$ cat config.mk
export PLATFORM = ihp-sg13g2
export DESIGN_NAME = piso_serializer_flat
export DESIGN_NICKNAME = d
export VERILOG_FILES = /design/src/rtl/piso_serializer_if.sv /design/src/rtl/piso_serializer.sv /design/src/flat_wrapper.sv
export SDC_FILE = /design/constraint.sdc
export NUM_CORES = 1
export LEC_CHECK = 0
export BUFFER_PORTS_ARGS = -buffer_cell sg13g2_buf_1
export CELL_PAD_IN_SITES_DETAIL_PLACEMENT = 1
export CELL_PAD_IN_SITES_GLOBAL_PLACEMENT = 1
export CORE_MARGIN = 20
export CORE_UTILIZATION = 45
export DETAILED_ROUTE_END_ITERATION = 10
export PLACE_DENSITY = 0.82
export SLEW_MARGIN = 20
export SYNTH_ARGS = -nofsm -noshare
export SYNTH_HDL_FRONTEND = slang
export SYNTH_SLANG_ARGS = --single-unit
$ cat constraint.sdc
create_clock -name CLK -period 1.2 [get_ports CLK]
set_clock_uncertainty 0.1 [all_clocks]
set_input_delay 0.24 -clock CLK [delete_from_list [all_inputs] [get_ports CLK]]
set_output_delay 0.24 -clock CLK [all_outputs]
set_load 0.01 [all_outputs]
$ cat src/rtl/piso_serializer_if.sv
// -----------------------------------------------------------------------------
// piso_serializer_if
// Groups the parallel word handshake and the serial output of piso_serializer.
//   DIN        parallel word, MSB transmitted first
//   DVALID     DIN valid
//   DREADY     holding buffer can take a word
//   SOUT       serial data to the downstream shift register D
//   SCE        shift enable to the downstream shift register CE
//   LAST       high with SCE on the final bit of a word
//   BUSY       transmitter active or holding a word
//   FRAME_DONE one-cycle pulse after a word's final bit
// master: the word producer / serial consumer side. slave: the serializer.
// -----------------------------------------------------------------------------
interface piso_serializer_if #(
   parameter int unsigned N = 8
) ();

   logic [N-1:0] DIN;
   logic         DVALID;
   logic         DREADY;
   logic         SOUT;
   logic         SCE;
   logic         LAST;
   logic         BUSY;
   logic         FRAME_DONE;

   modport master (
      output DIN,
      output DVALID,
      input  DREADY,
      input  SOUT,
      input  SCE,
      input  LAST,
      input  BUSY,
      input  FRAME_DONE
   );

   modport slave (
      input  DIN,
      input  DVALID,
      output DREADY,
      output SOUT,
      output SCE,
      output LAST,
      output BUSY,
      output FRAME_DONE
   );

endinterface

$ cat src/rtl/piso_serializer.sv
// -----------------------------------------------------------------------------
// piso_serializer
// Parallel-in, serial-out transmitter feeding an N-bit serial-in shift register.
// Words are accepted on a valid/ready handshake into a one-deep holding buffer,
// then shifted out MSB first, one bit per DIV clock cycles, with SCE high in
// the last cycle of each bit period. GAP idle bit periods separate words.
//
// Parameters:
//   N    word width (N >= 2)
//   DIV  clock cycles per bit period (DIV >= 1)
//   GAP  idle bit periods between consecutive words (GAP >= 0)
// Ports:
//   CLK     rising-edge clock
//   RST     synchronous active-high reset; discards current and held words
//   io_bus  slave side of piso_serializer_if (handshake + serial outputs)
// -----------------------------------------------------------------------------
module piso_serializer #(
   parameter int unsigned N   = 8,
   parameter int unsigned DIV = 1,
   parameter int unsigned GAP = 0
) (
   input  logic                  CLK,
   input  logic                  RST,
   piso_serializer_if.slave      io_bus
);

   localparam int unsigned BitW   = (N > 1) ? $clog2(N) : 1;
   localparam int unsigned DivW   = (DIV > 1) ? $clog2(DIV) : 1;
   localparam int unsigned GapCyc = GAP * DIV;
   localparam int unsigned GapW   = (GapCyc > 1) ? $clog2(GapCyc) : 1;

   localparam logic [BitW-1:0] BitLast = BitW'(N - 1);
   localparam logic [DivW-1:0] DivLast = DivW'(DIV - 1);
   localparam logic [GapW-1:0] GapLast = GapW'((GapCyc > 0) ? GapCyc - 1 : 0);

   typedef enum logic [1:0] {
      StIdle,
      StShift,
      StGap
   } state_t;

   // State
   state_t          r_state;
   logic [N-1:0]    r_shifter;
   logic [N-1:0]    r_hold;
   logic            r_hold_full;
   logic [BitW-1:0] r_bit_cnt;
   logic [DivW-1:0] r_div_cnt;
   logic [GapW-1:0] r_gap_cnt;
   logic            r_frame_done;

   // Next-state and decoded outputs
   state_t          w_state_nxt;
   logic [N-1:0]    w_shifter_nxt;
   logic [N-1:0]    w_hold_nxt;
   logic            w_hold_full_nxt;
   logic [BitW-1:0] w_bit_nxt;
   logic [DivW-1:0] w_div_nxt;
   logic [GapW-1:0] w_gap_nxt;
   logic            w_load;
   logic            w_accept;
   logic            w_dready;
   logic            w_sout;
   logic            w_sce;
   logic            w_last;

   // Ready depends on the buffer flag only; RST gating keeps DREADY low
   // during reset without involving DVALID.
   assign w_dready = !r_hold_full && !RST;
   assign w_accept = io_bus.DVALID && w_dready;

   always_comb begin
      w_state_nxt   = r_state;
      w_shifter_nxt = r_shifter;
      w_bit_nxt     = r_bit_cnt;
      w_div_nxt     = r_div_cnt;
      w_gap_nxt     = r_gap_cnt;
      w_load        = 1'b0;
      w_sout        = 1'b0;
      w_sce         = 1'b0;
      w_last        = 1'b0;

      unique case (r_state)
         StIdle: begin
            if (r_hold_full) begin
               w_load = 1'b1;
            end
         end

         StShift: begin
            w_sout = r_shifter[N-1];
            w_sce  = (r_div_cnt == DivLast);
            w_last = w_sce && (r_bit_cnt == BitLast);
            if (w_sce) begin
               w_div_nxt     = '0;
               w_shifter_nxt = {r_shifter[N-2:0], 1'b0};
               if (w_last) begin
                  w_bit_nxt = '0;
                  if (GapCyc > 0) begin
                     w_state_nxt = StGap;
                     w_gap_nxt   = '0;
                  end else if (r_hold_full) begin
                     // Back-to-back: next word's MSB follows with no bubble.
                     w_load = 1'b1;
                  end else begin
                     w_state_nxt = StIdle;
                  end
               end else begin
                  w_bit_nxt = r_bit_cnt + 1'b1;
               end
            end else begin
               w_div_nxt = r_div_cnt + 1'b1;
            end
         end

         StGap: begin
            if (r_gap_cnt == GapLast) begin
               w_gap_nxt = '0;
               if (r_hold_full) begin
                  w_load = 1'b1;
               end else begin
                  w_state_nxt = StIdle;
               end
            end else begin
               w_gap_nxt = r_gap_cnt + 1'b1;
            end
         end

         default: begin
            w_state_nxt = StIdle;
         end
      endcase

      // Loading the shifter drains the holding buffer and restarts both counters.
      if (w_load) begin
         w_state_nxt   = StShift;
         w_shifter_nxt = r_hold;
         w_bit_nxt     = '0;
         w_div_nxt     = '0;
      end
   end

   // Drain and accept never coincide: drain needs a full buffer, accept an empty one.
   always_comb begin
      w_hold_full_nxt = r_hold_full;
      w_hold_nxt      = r_hold;
      if (w_load) begin
         w_hold_full_nxt = 1'b0;
      end
      if (w_accept) begin
         w_hold_full_nxt = 1'b1;
         w_hold_nxt      = io_bus.DIN;
      end
   end

   always_ff @(posedge CLK) begin
      if (RST) begin
         r_state      <= StIdle;
         r_shifter    <= '0;
         r_hold       <= '0;
         r_hold_full  <= 1'b0;
         r_bit_cnt    <= '0;
         r_div_cnt    <= '0;
         r_gap_cnt    <= '0;
         r_frame_done <= 1'b0;
      end else begin
         r_state      <= w_state_nxt;
         r_shifter    <= w_shifter_nxt;
         r_hold       <= w_hold_nxt;
         r_hold_full  <= w_hold_full_nxt;
         r_bit_cnt    <= w_bit_nxt;
         r_div_cnt    <= w_div_nxt;
         r_gap_cnt    <= w_gap_nxt;
         r_frame_done <= w_last;
      end
   end

   assign io_bus.DREADY     = w_dready;
   assign io_bus.SOUT       = w_sout;
   assign io_bus.SCE        = w_sce;
   assign io_bus.LAST       = w_last;
   assign io_bus.BUSY       = (r_state != StIdle) || r_hold_full;
   assign io_bus.FRAME_DONE = r_frame_done;

endmodule
$ cat src/flat_wrapper.sv
// flat-port wrapper written by rule: the top's interface ports become plain ports
module piso_serializer_flat 
#(
   parameter int unsigned N   = 8,
   parameter int unsigned DIV = 1,
   parameter int unsigned GAP = 0
)
  (CLK, RST, io_bus_DIN, io_bus_DVALID, io_bus_DREADY, io_bus_SOUT, io_bus_SCE, io_bus_LAST, io_bus_BUSY, io_bus_FRAME_DONE);
  piso_serializer_if #(.N(N)) io_bus_i ();
  input  logic CLK;
  input  logic RST;
  input wire logic [$bits(io_bus_i.DIN)-1:0] io_bus_DIN;
  input wire logic [$bits(io_bus_i.DVALID)-1:0] io_bus_DVALID;
  output wire logic [$bits(io_bus_i.DREADY)-1:0] io_bus_DREADY;
  output wire logic [$bits(io_bus_i.SOUT)-1:0] io_bus_SOUT;
  output wire logic [$bits(io_bus_i.SCE)-1:0] io_bus_SCE;
  output wire logic [$bits(io_bus_i.LAST)-1:0] io_bus_LAST;
  output wire logic [$bits(io_bus_i.BUSY)-1:0] io_bus_BUSY;
  output wire logic [$bits(io_bus_i.FRAME_DONE)-1:0] io_bus_FRAME_DONE;
  assign io_bus_i.DIN = io_bus_DIN;
  assign io_bus_i.DVALID = io_bus_DVALID;
  assign io_bus_DREADY = io_bus_i.DREADY;
  assign io_bus_SOUT = io_bus_i.SOUT;
  assign io_bus_SCE = io_bus_i.SCE;
  assign io_bus_LAST = io_bus_i.LAST;
  assign io_bus_BUSY = io_bus_i.BUSY;
  assign io_bus_FRAME_DONE = io_bus_i.FRAME_DONE;
  piso_serializer #(.N(N), .DIV(DIV), .GAP(GAP)) u_core (.CLK(CLK), .RST(RST), .io_bus(io_bus_i));
endmodule
==> summary.md, run 1 <==
| Metric | Value |
|---|---|
| Internal Power | `1.142 mW` |
| Final Hold Viols | `0` |
| Sequential power share | `74.6%` |
| Layout Nets | `168` |
| Largest family of logic cells by synthesized area | `simple AND/OR/NAND/NOR gates` |
| Core area | `0.003948 sq mm` |
| Combinational Power Share | `7.3%` |
| Clock Tree Root | `buf_2` |
| Crit-path cells | `nand3_1, nor2_1, buf_1` |
| Final WL | `3563 um` |
| Die X | `105.6 um` |
| Sw frac | `17.52%` |
| Crit. End Element | `primary output` |
| Post-synthesis simple-gate area fraction | `17.08%` |
| Worst R2R Path Depth | `4` |
| Hpwl dp | `2750 um` |
| Ant diodes | `0` |
| Seq/Total Area, Yosys | `55.73%` |
| Final core occ | `56.43%` |
| Tightest Pin Transition | `0.2042 ns` |
| Synthesized area per cell | `17.58 sq um` |
| Synth cell types | `21` |
| RSZ-0062 raised after global routing | `no` |
| Crit path kind | `reg2out` |
| XOR/XNOR Fraction of Synth Area | `0%` |
| Setup slack after layout | `0.09718 ns` |
| Total CTS buffers | `5` |
| Outcome | `completed` |
| Power share of the clock group | `18.2%` |
| Mux contribution to synthesized area | `4.691%` |
| Post-synthesis instance area | `0.001934 sq mm` |
| Max-fanout violation count | `0` |
| Pwr per Cell Area | `621.2 mW/mm^2` |
| First DRT Iteration DRCs | `36` |
| Final slew viol count | `0` |
| Compound-Gate Fraction of Synth Area | `15.75%` |
| Max_slew headroom | `91.86%` |
| Crit Path Max Fanout | `6` |
| Global route overflow | `0` |
| Clock Path Buffers | `2` |
| Switching power | `0.2425 mW` |
| Initial antenna violation count | `0` |
| RD Place Congestion | `0.4737` |
| PortBufs | `16` |
| CTS H-Tree Depth | `2` |
| F_max | `0.9068 GHz` |
| Drt via density | `5.439` |
| CTS hold repair buffers | `0` |
| Vias | `854` |
| Final TNS setup | `0 ns` |
| Type of origin of the critical path | `flip-flop` |
| Hold Worst Slack | `0.1003 ns` |
| Synth Instances | `110` |
| Synth top cells by count | `23 x nand2_1, 22 x a21oi_1, 22 x dfrbpq_1` |
| Pre-CTS WS | `0.1716 ns` |
| Initial core utilization | `48.99%` |
| Crit path time final | `1.103 ns` |
| Drt pass-1 iters | `4` |
| Share of layout cells above drive strength 1 | `7.006%` |
| Synth area leader | `dfrbpq_1` |
| Synth area leaders | `dfrbpq_1 56%, a21oi_1 10%, nand2_1 8.6%, mux2_1 4.7%, a22oi_1 4.5%` |
| Vias in the first global route | `927` |
| CTS sink count | `22` |
| Worst path slowest cell | `dfrbpq_1` |
| DRT antenna net count | `0` |
| Row cnt | `16` |
| CTS tree | `done` |
| DRC viols | `0` |
| First-pass GRT wire length | `5774 um` |
| Worst Hold Class | `in2reg` |
| DR WL/cell | `22.69 um` |
| Final setup viols | `0` |
| Top_reg_cell synth | `dfrbpq_1` |
| Largest net degree at the start of global routing | `9` |
| Clock slew seen by the registers of the worst setup and hold paths | `0.07 ns` |
| Top-count cell post-synth | `nand2_1` |
| I/O Pins | `17` |
| Area Overhead vs Synth | `15.20%` |
| Gr usage total | `4.891%` |
| Worst VDD drop | `4.114 mV` |
| Period utilization | `91.90%` |
| Number of max-cap violations | `0` |
| Worst path arrival time | `0.76 ns` |
| P_leak | `95.63 nW` |
| CP Data Required Time | `0.86 ns` |
| FF+latch count, synth | `22` |
| Yosys warnings | `1` |
| Worst skew pair latency | `0.20 ns` |
| Tap Count | `0` |
| Top-area cell type share of the netlist area | `55.73%` |
| Die area | `0.01114 sq mm` |
| Die Ht | `105.6 um` |
| Slowest Stage Delay on Critical Path | `0.25 ns` |
| Hold Crit Depth | `3` |
## cell type report
class | count | area, sq um
multi-input combinational | 77 | 725.8
timing repair buffer | 25 | 185.1
inverter | 4 | 23.59
fill | 293 | 1720
clock inverter | 2 | 10.89
sequential | 22 | 1078
tie | 22 | 159.7
clock buffer | 5 | 45.36
## power by group through the flow
| stage | logic, mW | clock network [mW] | registers (mW) |
|---|---|---|---|
| 2_1_floorplan | 0.0747 | 0 | 1.05 |
| 3_3_place_gp | 0.0955 | 0 | 1.05 |
| 3_5_place_dp | 0.0996 | 0 | 1.05 |
| 4_1_cts | 0.100 | 0.258 | 1.03 |
| 5_1_grt | 0.115 | 0.292 | 1.03 |
| 6_report | 0.101 | 0.251 | 1.03 |
## path summary, 6_finish.rpt
kind                                    startpoint                               end  slack [ns]
setup / recovery  u_core.r_bit_cnt[1]$_SDFFE_PP0P_                       io_bus_LAST         0.1
hold / removal                       io_bus_DIN[6]     u_core.r_hold[6]$_SDFFE_PP0P_        0.10
setup reg to reg  u_core.r_bit_cnt[0]$_SDFFE_PP0P_  u_core.r_shifter[6]$_SDFFE_PP0P_        0.16
hold reg to reg      u_core.r_hold[6]$_SDFFE_PP0P_     u_core.r_hold[6]$_SDFFE_PP0P_        0.21
## state kept, by name (all words and copies together) (netlist names)
register and cells:
u_core.r_bit_cnt 3, u_core.r_shifter 8, u_core.r_hold 8, u_core.io_bus.FRAME_DONE 1, u_core.r_hold_full 1, u_core.r_state 1
## kinds of logic (layout without fill, tap and decap cells)
logic type | after synthesis | count (layout)
AO/OA/AOI/OAI | 32 | 32
buffers and inverters | 10 | 36
flip-flops | 22 | 22
multiplexers | 5 | 5
other | 1 | 22
AND/OR/NAND/NOR | 40 | 40
## per-layer routing
layer | GRT usage [%] | routed length, um | vias up
Metal4 | 0 | 16 | 0
Metal3 | 7.240 | 1494 | 4
Metal2 | 13.11 | 2052 | 380
Metal5 | 0 | 0 | -
Metal1 | - | - | 470
## metrics by stage
step / power (mW) / std cells / area [sq um]
finish: 1.384 / 157 / 2228
global route: 1.439 / 157 / 2228
CTS: 1.390 / 157 / 2226
detailed placement: 1.152 / 149 / 2163
global placement: 1.146 / 149 / 2163
floorplan: 1.121 / 131 / 2087
## cell usage in the layout, fill, tap and decap left out, drive strengths merged
| master | Yosys | routed |
|---|---|---|
| mux2 | 5 | 5 |
| o21ai | 2 | 2 |
| nor2 | 7 | 7 |
| nand3 | 4 | 4 |
| buf | 5 | 30 |
| nor3 | 1 | 1 |
| a22oi | 8 | 8 |
| and2 | 1 | 1 |
| nand2 | 23 | 23 |
| a21oi | 22 | 22 |
| nand3b | 1 | 1 |
| nand4 | 1 | 1 |
| inv | 4 | 6 |
| tiehi | 1 | 22 |
| nor2b | 1 | 1 |
| dfrbpq | 22 | 22 |
| and4 | 1 | 1 |
## critical path, delay by kind of cell, from the launching register on
kind	cells	cell delay, ns
flip-flops	1	0.25
AND/OR/NAND/NOR	2	0.20
buffers and inverters	1	0.10
## repair_timing
item | in CTS | in global routing
pin swaps | 1 | 0
resized for setup | 0 | 1
endpoints found under the setup margin | 1 | 1
setup buffers | 1 | 0
Note: power is estimated with default switching activity, not from simulation.
==> run 2: changes to the inputs <==
--- a/config.mk
+++ b/config.mk
@@ -8,10 +8,12 @@
 export BUFFER_PORTS_ARGS = -buffer_cell sg13g2_buf_1
 export CELL_PAD_IN_SITES_DETAIL_PLACEMENT = 1
 export CELL_PAD_IN_SITES_GLOBAL_PLACEMENT = 1
-export CORE_MARGIN = 20
-export CORE_UTILIZATION = 45
+export CORE_MARGIN = 24
+export CORE_UTILIZATION = 46
+export CTS_BUF_LIST = sg13g2_buf_4 sg13g2_buf_8
 export DETAILED_ROUTE_END_ITERATION = 10
-export PLACE_DENSITY = 0.82
+export GPL_TIMING_DRIVEN = 0
+export PLACE_DENSITY = 0.84
 export SLEW_MARGIN = 20
 export SYNTH_ARGS = -nofsm -noshare
 export SYNTH_HDL_FRONTEND = slang
==> summary.md, run 2 (synthesis results as in run 1) <==
| Metric | Value |
|---|---|
| Reg2reg start | `u_core.r_hold_full$_SDFFE_PP0P_ (was u_core.r_bit_cnt[0]$_SDFFE_PP0P_)` |
| Worst path slowest cell | `dfrbpq_2 (was dfrbpq_1)` |
| Worst Hold Class | `in2reg (unchanged)` |
| CTS hold repair buffers | `0 (unchanged)` |
| Final Hold Viols | `0 (unchanged)` |
| Largest net degree at the start of global routing | `9 (unchanged)` |
| First DRT Iteration DRCs | `64 (was 36)` |
| CTS tree | `done (unchanged)` |
| Core area | `0.003919 sq mm (was 0.003948 sq mm)` |
| Area Overhead vs Synth | `23.83% (was 15.20%)` |
| Final slew viol count | `0 (unchanged)` |
| Vias in the first global route | `965 (was 927)` |
| HP Start | `io_bus_DIN[5] (was io_bus_DIN[6])` |
| Top Registers | `u_core.r_hold (8), u_core.r_shifter (8), u_core.r_bit_cnt (3) (unchanged)` |
| Die X | `112.8 um (was 105.6 um)` |
| I/O Pins | `17 (unchanged)` |
| Power after layout | `1.488 mW (was 1.384 mW)` |
| Worst hold endpoint | `u_core.r_hold[5]$_SDFFE_PP0P_ (was u_core.r_hold[6]$_SDFFE_PP0P_)` |
| Crit-path leading delay family | `buffers and inverters (was flip-flops)` |
| First-pass GRT wire length | `6242 um (was 5774 um)` |
| Type of origin of the critical path | `flip-flop (unchanged)` |
| Max_slew headroom | `91.96% (was 91.86%)` |
| Worst path arrival time | `0.80 ns (was 0.76 ns)` |
| Gr usage total | `4.631% (was 4.891%)` |
| Hold Crit Depth | `3 (unchanged)` |
| Final setup viols | `0 (unchanged)` |
| Non-filler cells, final | `162 (was 157)` |
| RSZ-0062 raised after global routing | `no (unchanged)` |
| Max-fanout violation count | `0 (unchanged)` |
| Crit-path cells | `buf_8, buf_8, inv_4, buf_8, nor2_1, buf_2 (was nand3_1, nor2_1, buf_1)` |
| Number of max-cap violations | `0 (unchanged)` |
| F_max | `0.8736 GHz (was 0.9068 GHz)` |
| DRT antenna net count | `0 (unchanged)` |
| DP Area | `0.002246 sq mm (was 0.002163 sq mm)` |
| Buf/Inv on CP | `5 (was 1)` |
| Crit Path Max Fanout | `8 (was 6)` |
| P_leak | `90.00 nW (was 95.63 nW)` |
| Pwr per Cell Area | `621.4 mW/mm^2 (was 621.2 mW/mm^2)` |
| DP Cell Count | `153 (was 149)` |
| DR WL/cell | `23.34 um (was 22.69 um)` |
| DRC viols | `0 (unchanged)` |
| Crit. End Element | `primary output (unchanged)` |
| CTS sink count | `22 (unchanged)` |
| Outcome | `completed (unchanged)` |
| Die Ht | `112.8 um (was 105.6 um)` |
| RR Endpoint | `u_core.r_bit_cnt[2]$_SDFFE_PP0P_ (was u_core.r_shifter[6]$_SDFFE_PP0P_)` |
| Global route overflow | `0 (unchanged)` |
| RD Place Congestion | `0.4933 (was 0.4737)` |
| Initial antenna violation count | `0 (unchanged)` |
| Slowest Stage Delay on Critical Path | `0.19 ns (was 0.25 ns)` |
| Row cnt | `16 (unchanged)` |
| Drt via density | `5.593 (was 5.439)` |
| Finished Cell Area | `0.002395 sq mm (was 0.002228 sq mm)` |
| Worst reg-to-reg setup slack | `0.15 ns (was 0.16 ns)` |
| Drt pass-1 iters | `4 (unchanged)` |
| Crit path time final | `1.145 ns (was 1.103 ns)` |
| Hpwl dp | `2893 um (was 2750 um)` |
| Total CTS buffers | `5 (unchanged)` |
| CTS H-Tree Depth | `2 (unchanged)` |
| Share of layout cells above drive strength 1 | `11.73% (was 7.006%)` |
| Tap Count | `0 (unchanged)` |
| Final WL | `3781 um (was 3563 um)` |
| Worst VDD drop | `2.868 mV (was 4.114 mV)` |
| Clock Path Buffers | `2 (unchanged)` |
| Clock Tree Root | `buf_4 (was buf_2)` |
| Reg area | `0.001081 sq mm (was 0.001078 sq mm)` |
| CP most frequent cell | `buf_8` |
| Worst skew pair latency | `0.19 ns (was 0.20 ns)` |
| Commonest non-fill, non-tap cell in the layout | `nand2_1` |
| Worst R2R Path Depth | `6 (was 4)` |
| Tightest Pin Transition | `0.2017 ns (was 0.2042 ns)` |
| PortBufs | `16 (unchanged)` |
| Initial core utilization | `49.35% (was 48.99%)` |
| Clock slew seen by the registers of the worst setup and hold paths | `0.04 ns (was 0.07 ns)` |
| Vias | `906 (was 854)` |
| Crit path kind | `reg2out (unchanged)` |
| Die area | `0.01273 sq mm (was 0.01114 sq mm)` |
| Layout Nets | `173 (was 168)` |
| Ant diodes | `0 (unchanged)` |
| Multi-input gate area | `725.8 sq um (unchanged)` |
| Period utilization | `95.39% (was 91.90%)` |
| Final TNS setup | `0 ns (unchanged)` |
| CP Data Required Time | `0.86 ns (about the same)` |
| Layout fillers | `264 (was 293)` |
| Most frequent cells in the layout | `23 x nand2_1, 22 x a21oi_1, 22 x tiehi, 21 x buf_1, 20 x dfrbpq_1 (was 23 x nand2_1, 23 x buf_1, 22 x a21oi_1, 22 x dfrbpq_1, 22 x tiehi)` |
| Hold Worst Slack | `0.1111 ns (was 0.1003 ns)` |
==> run 2: changes by cell type in the layout (fill, tap and decap cells not counted) <==
cell	delta
dfrbpq_1	-2
inv_4	+1
buf_2	-5
buf_1	-2
dlygate4sd1_1	+1
dfrbpq_2	+2
inv_2	-1
buf_4	+6
buf_8	+5
==> run 2: cell type report <==
cell class / instances / area share (%)
Sequential cell: 22 / 45.15
Multi-Input combinational cell: 77 / 30.30
Timing Repair Buffer: 24 / 9.091
Tie cell: 22 / 6.667
Buffer: 6 / 4.167
Clock buffer: 5 / 3.030
Inverter: 4 / 1.136
Clock inverter: 2 / 0.4545
==> run 2: tightest hold or removal path: cells and delay by family <==
family / cells / cell delay, ns
buffers and inverters: 1 / 0.05
AO/OA/AOI/OAI: 1 / 0.05
AND/OR/NAND/NOR: 1 / 0.03
==> run 2: metrics by stage <==
step           worst slack [ns]  util, %
2_1_floorplan            0.2989        -
3_3_place_gp             0.1249    56.20
3_5_place_dp           -0.06807    57.31
4_1_cts                 0.03067    60.88
5_1_grt                0.003123    61.11
6_report                0.05538    61.11
==> run 2: worst max-delay path by stage <==
stage                                           from                          endpoint  slack, ns  cells past startpoint
floorplan           u_core.r_bit_cnt[0]$_SDFFE_PP0P_  u_core.r_shifter[1]$_SDFFE_PP0P_       0.30                      5
global placement                                 RST                     io_bus_DREADY       0.12                      4
detailed placement    u_core.r_state[0]$_SDFFE_PP0P_  u_core.r_shifter[6]$_SDFFE_PP0P_      -0.07                      7
CTS                                              RST                     io_bus_DREADY       0.03                      5
global route          u_core.r_state[0]$_SDFFE_PP0P_                       io_bus_LAST      0.003                      6
finish                u_core.r_state[0]$_SDFFE_PP0P_                       io_bus_LAST       0.06                      6
==> run 2: metal layers <==
layer | vias up | routed length [um] | GRT usage [%]
Metal4 | 0 | 62 | 0
Metal2 | 406 | 2056 | 11.65
Metal3 | 19 | 1662 | 7.363
Metal5 | - | 0 | 0
Metal1 | 481 | - | -
==> run 2: what timing repair did <==
| action | CTS | global route |
|---|---|---|
| endpoints found under the hold margin | 0 | 0 |
| pin swaps | 2 | 0 |
| gates resized for setup | 10 | 3 |
| setup buffers | 2 | 0 |
| setup endpoints to repair | 13 | 3 |
==> run 2: power by group <==
part | total, mW | internal, mW | switching (mW)
logic | 0.127 | 0.0550 | 0.0716
registers | 1.04 | 1.03 | 0.0144
clock network | 0.321 | 0.159 | 0.163
total | 1.49 | 1.24 | 0.249
==> run 3: changes to the inputs <==
==> constraint.sdc (replaced) <==
create_clock -name CLK -period 1.2 [get_ports CLK]
set_clock_uncertainty 0.1 [all_clocks]
set_input_delay 0.18 -clock CLK [delete_from_list [all_inputs] [get_ports CLK]]
set_output_delay 0.18 -clock CLK [all_outputs]
set_load 0.01 [all_outputs]
==> summary.md, run 3 (synthesis results as in run 1) <==
| Metric | Value |
|---|---|
| Ant diodes | `0 (unchanged)` |
| Area Overhead vs Synth | `23.36% (was 23.83%)` |
| Drt pass-1 iters | `4 (unchanged)` |
| Worst path slowest cell | `dfrbpq_2 (unchanged)` |
| Non-filler cells, final | `163 (was 162)` |
| CTS H-Tree Depth | `2 (unchanged)` |
| Core area | `0.003919 sq mm (unchanged)` |
| RSZ-0062 raised after global routing | `no (unchanged)` |
| Vias | `895 (was 906)` |
| Total CTS buffers | `5 (unchanged)` |
| Max_slew headroom | `92.11% (was 91.96%)` |
| Worst path arrival time | `0.86 ns (was 0.80 ns)` |
| Final WL | `3816 um (was 3781 um)` |
| I/O Pins | `17 (unchanged)` |
| First-pass GRT wire length | `6206 um (was 6242 um)` |
| Gr usage total | `4.606% (was 4.631%)` |
| Drt via density | `5.491 (was 5.593)` |
| Hpwl dp | `2893 um (unchanged)` |
| Number of max-cap violations | `0 (unchanged)` |
| CTS tree | `done (unchanged)` |
| Crit path kind | `reg2out (unchanged)` |
| DR WL/cell | `23.41 um (was 23.34 um)` |
| DP Cell Count | `153 (unchanged)` |
| Final slew viol count | `0 (unchanged)` |
| Die area | `0.01273 sq mm (unchanged)` |
| Type of origin of the critical path | `flip-flop (unchanged)` |
| RD Place Congestion | `0.4933 (unchanged)` |
| Outcome | `completed (unchanged)` |
| Clock Path Buffers | `2 (unchanged)` |
| Crit Path Max Fanout | `8 (unchanged)` |
| Final Hold Viols | `0 (unchanged)` |
| Layout Nets | `174 (was 173)` |
| Initial core utilization | `49.35% (unchanged)` |
| Commonest non-fill, non-tap cell in the layout | `nand2_1 (unchanged)` |
| Share of layout cells above drive strength 1 | `11.04% (was 11.73%)` |
| Pre-CTS WS | `-0.06807 ns (unchanged)` |
| Tightest Pin Transition | `0.1978 ns (was 0.2017 ns)` |
| P_leak | `90.26 nW (was 90.00 nW)` |
| Worst VDD drop | `3.522 mV (was 2.868 mV)` |
| Tap Count | `0 (unchanged)` |
| CTS sink count | `22 (unchanged)` |
| Slowest Stage Delay on Critical Path | `0.19 ns (about the same)` |
| PortBufs | `16 (unchanged)` |
| Die X | `112.8 um (unchanged)` |
| Pwr per Cell Area | `621.5 mW/mm^2 (was 621.4 mW/mm^2)` |
| Most frequent cells in the layout | `23 x nand2_1, 22 x buf_1, 22 x a21oi_1, 22 x tiehi, 21 x dfrbpq_1 (was 23 x nand2_1, 22 x a21oi_1, 22 x tiehi, 21 x buf_1, 20 x dfrbpq_1)` |
| Initial antenna violation count | `0 (unchanged)` |
| Worst Hold Class | `in2reg (unchanged)` |
| DRC viols | `0 (unchanged)` |
| Clock Tree Root | `buf_4 (unchanged)` |
| CP Data Required Time | `0.92 ns (was 0.86 ns)` |
| Clock slew seen by the registers of the worst setup and hold paths | `0.04 ns (about the same)` |
| CP most frequent cell | `buf_8 (unchanged)` |
| Setup slack after layout | `0.06482 ns (was 0.05538 ns)` |
| DRT antenna net count | `0 (unchanged)` |
| Top Registers | `u_core.r_hold (8), u_core.r_shifter (8), u_core.r_bit_cnt (3) (unchanged)` |
| Largest net degree at the start of global routing | `9 (unchanged)` |
| F_max | `0.8809 GHz (was 0.8736 GHz)` |
| First DRT Iteration DRCs | `67 (was 64)` |
| Worst skew pair latency | `0.19 ns (about the same)` |
| Final setup viols | `0 (unchanged)` |
| Global route overflow | `0 (unchanged)` |
| Metal2 Use GR | `11.61% (was 11.65%)` |
| Metal4 usage | `0% (unchanged)` |
| Layout fillers | `263 (was 264)` |
| Crit path time final | `1.135 ns (was 1.145 ns)` |
| Gr busiest metal | `Metal2 (unchanged)` |
| Row cnt | `16 (unchanged)` |
| Max-fanout violation count | `0 (unchanged)` |
| Crit-path cells | `buf_8, buf_4, inv_4, buf_8, nor2_1, buf_2 (was buf_8, buf_8, inv_4, buf_8, nor2_1, buf_2)` |
| CTS hold repair buffers | `0 (unchanged)` |
| Vias in the first global route | `954 (was 965)` |
| Period utilization | `94.60% (was 95.39%)` |
| Die Ht | `112.8 um (unchanged)` |
| Metal3 GRT Util | `7.305% (was 7.363%)` |
| Crit. End Element | `primary output (unchanged)` |
[run 3: changes by cell type in the layout (fill, tap and decap cells not counted), sizes merged]
cell,delta
buf,+1
[run 3: per-layer routing]
metal / up-vias / wire, um
Metal5: - / 0
Metal4: 0 / 53
Metal2: 400 / 2060
Metal1: 484 / -
Metal3: 11 / 1701
[run 3: timing repair]
| item | CTS | global route |
|---|---|---|
| setup endpoints to repair | 11 | 3 |
| cloned | 0 | 0 |
| gates resized for setup | 6 | 4 |
| setup buffers | 1 | 2 |
| pin swaps | 2 | 1 |
[run 3: where the power goes]
group          internal (mW)  switching [mW]
clock                  0.158           0.162
sequential              1.03          0.0144
combinational         0.0521          0.0706
[run 3: final timing paths]
kind | slack, ns | startpoint | cells after the start | to
setup / recovery | 0.06 | u_core.r_state[0]$_SDFFE_PP0P_ | 6 | io_bus_LAST
hold / removal | 0.05 | io_bus_DIN[5] | 3 | u_core.r_hold[5]$_SDFFE_PP0P_
setup reg to reg | 0.11 | u_core.r_hold_full$_SDFFE_PP0P_ | 6 | u_core.r_bit_cnt[2]$_SDFFE_PP0P_
hold reg to reg | 0.21 | u_core.r_shifter[6]$_SDFFE_PP0P_ | 2 | u_core.r_shifter[7]$_SDFFE_PP0P_
[run 3: cell type report]
cell class / instances / area, sq um / share of cell area [%]
buffer: 6 / 99.79 / 4.183
clock buffer: 5 / 72.58 / 3.042
clock inverter: 2 / 10.89 / 0.4563
inverter: 4 / 27.22 / 1.141
multi-input combinational: 77 / 725.8 / 30.42
sequential: 22 / 1080 / 45.25
tie: 22 / 159.7 / 6.692
timing repair buffer: 25 / 210.5 / 8.821
[run 3: critical path: cells and delay by family (launching register included)]
| kind | cells | cell delay (ns) |
|---|---|---|
| AND/OR/NAND/NOR | 1 | 0.06 |
| flip-flops | 1 | 0.19 |
| buffers and inverters | 5 | 0.41 |
[run 3: stage by stage]
step	power, mW	instance area [sq um]	util [%]	hold slack (ns)	TNS, ns
2_1_floorplan	1.121	2087	-	0.1327	0
4_1_cts	1.490	2355	60.09	0.04755	0
3_5_place_dp	1.163	2246	57.31	0.1883	-0.4070
5_1_grt	1.543	2386	60.88	0.05419	0
3_3_place_gp	1.152	2203	56.20	0.1830	0
6_report	1.483	2386	60.88	0.05278	0
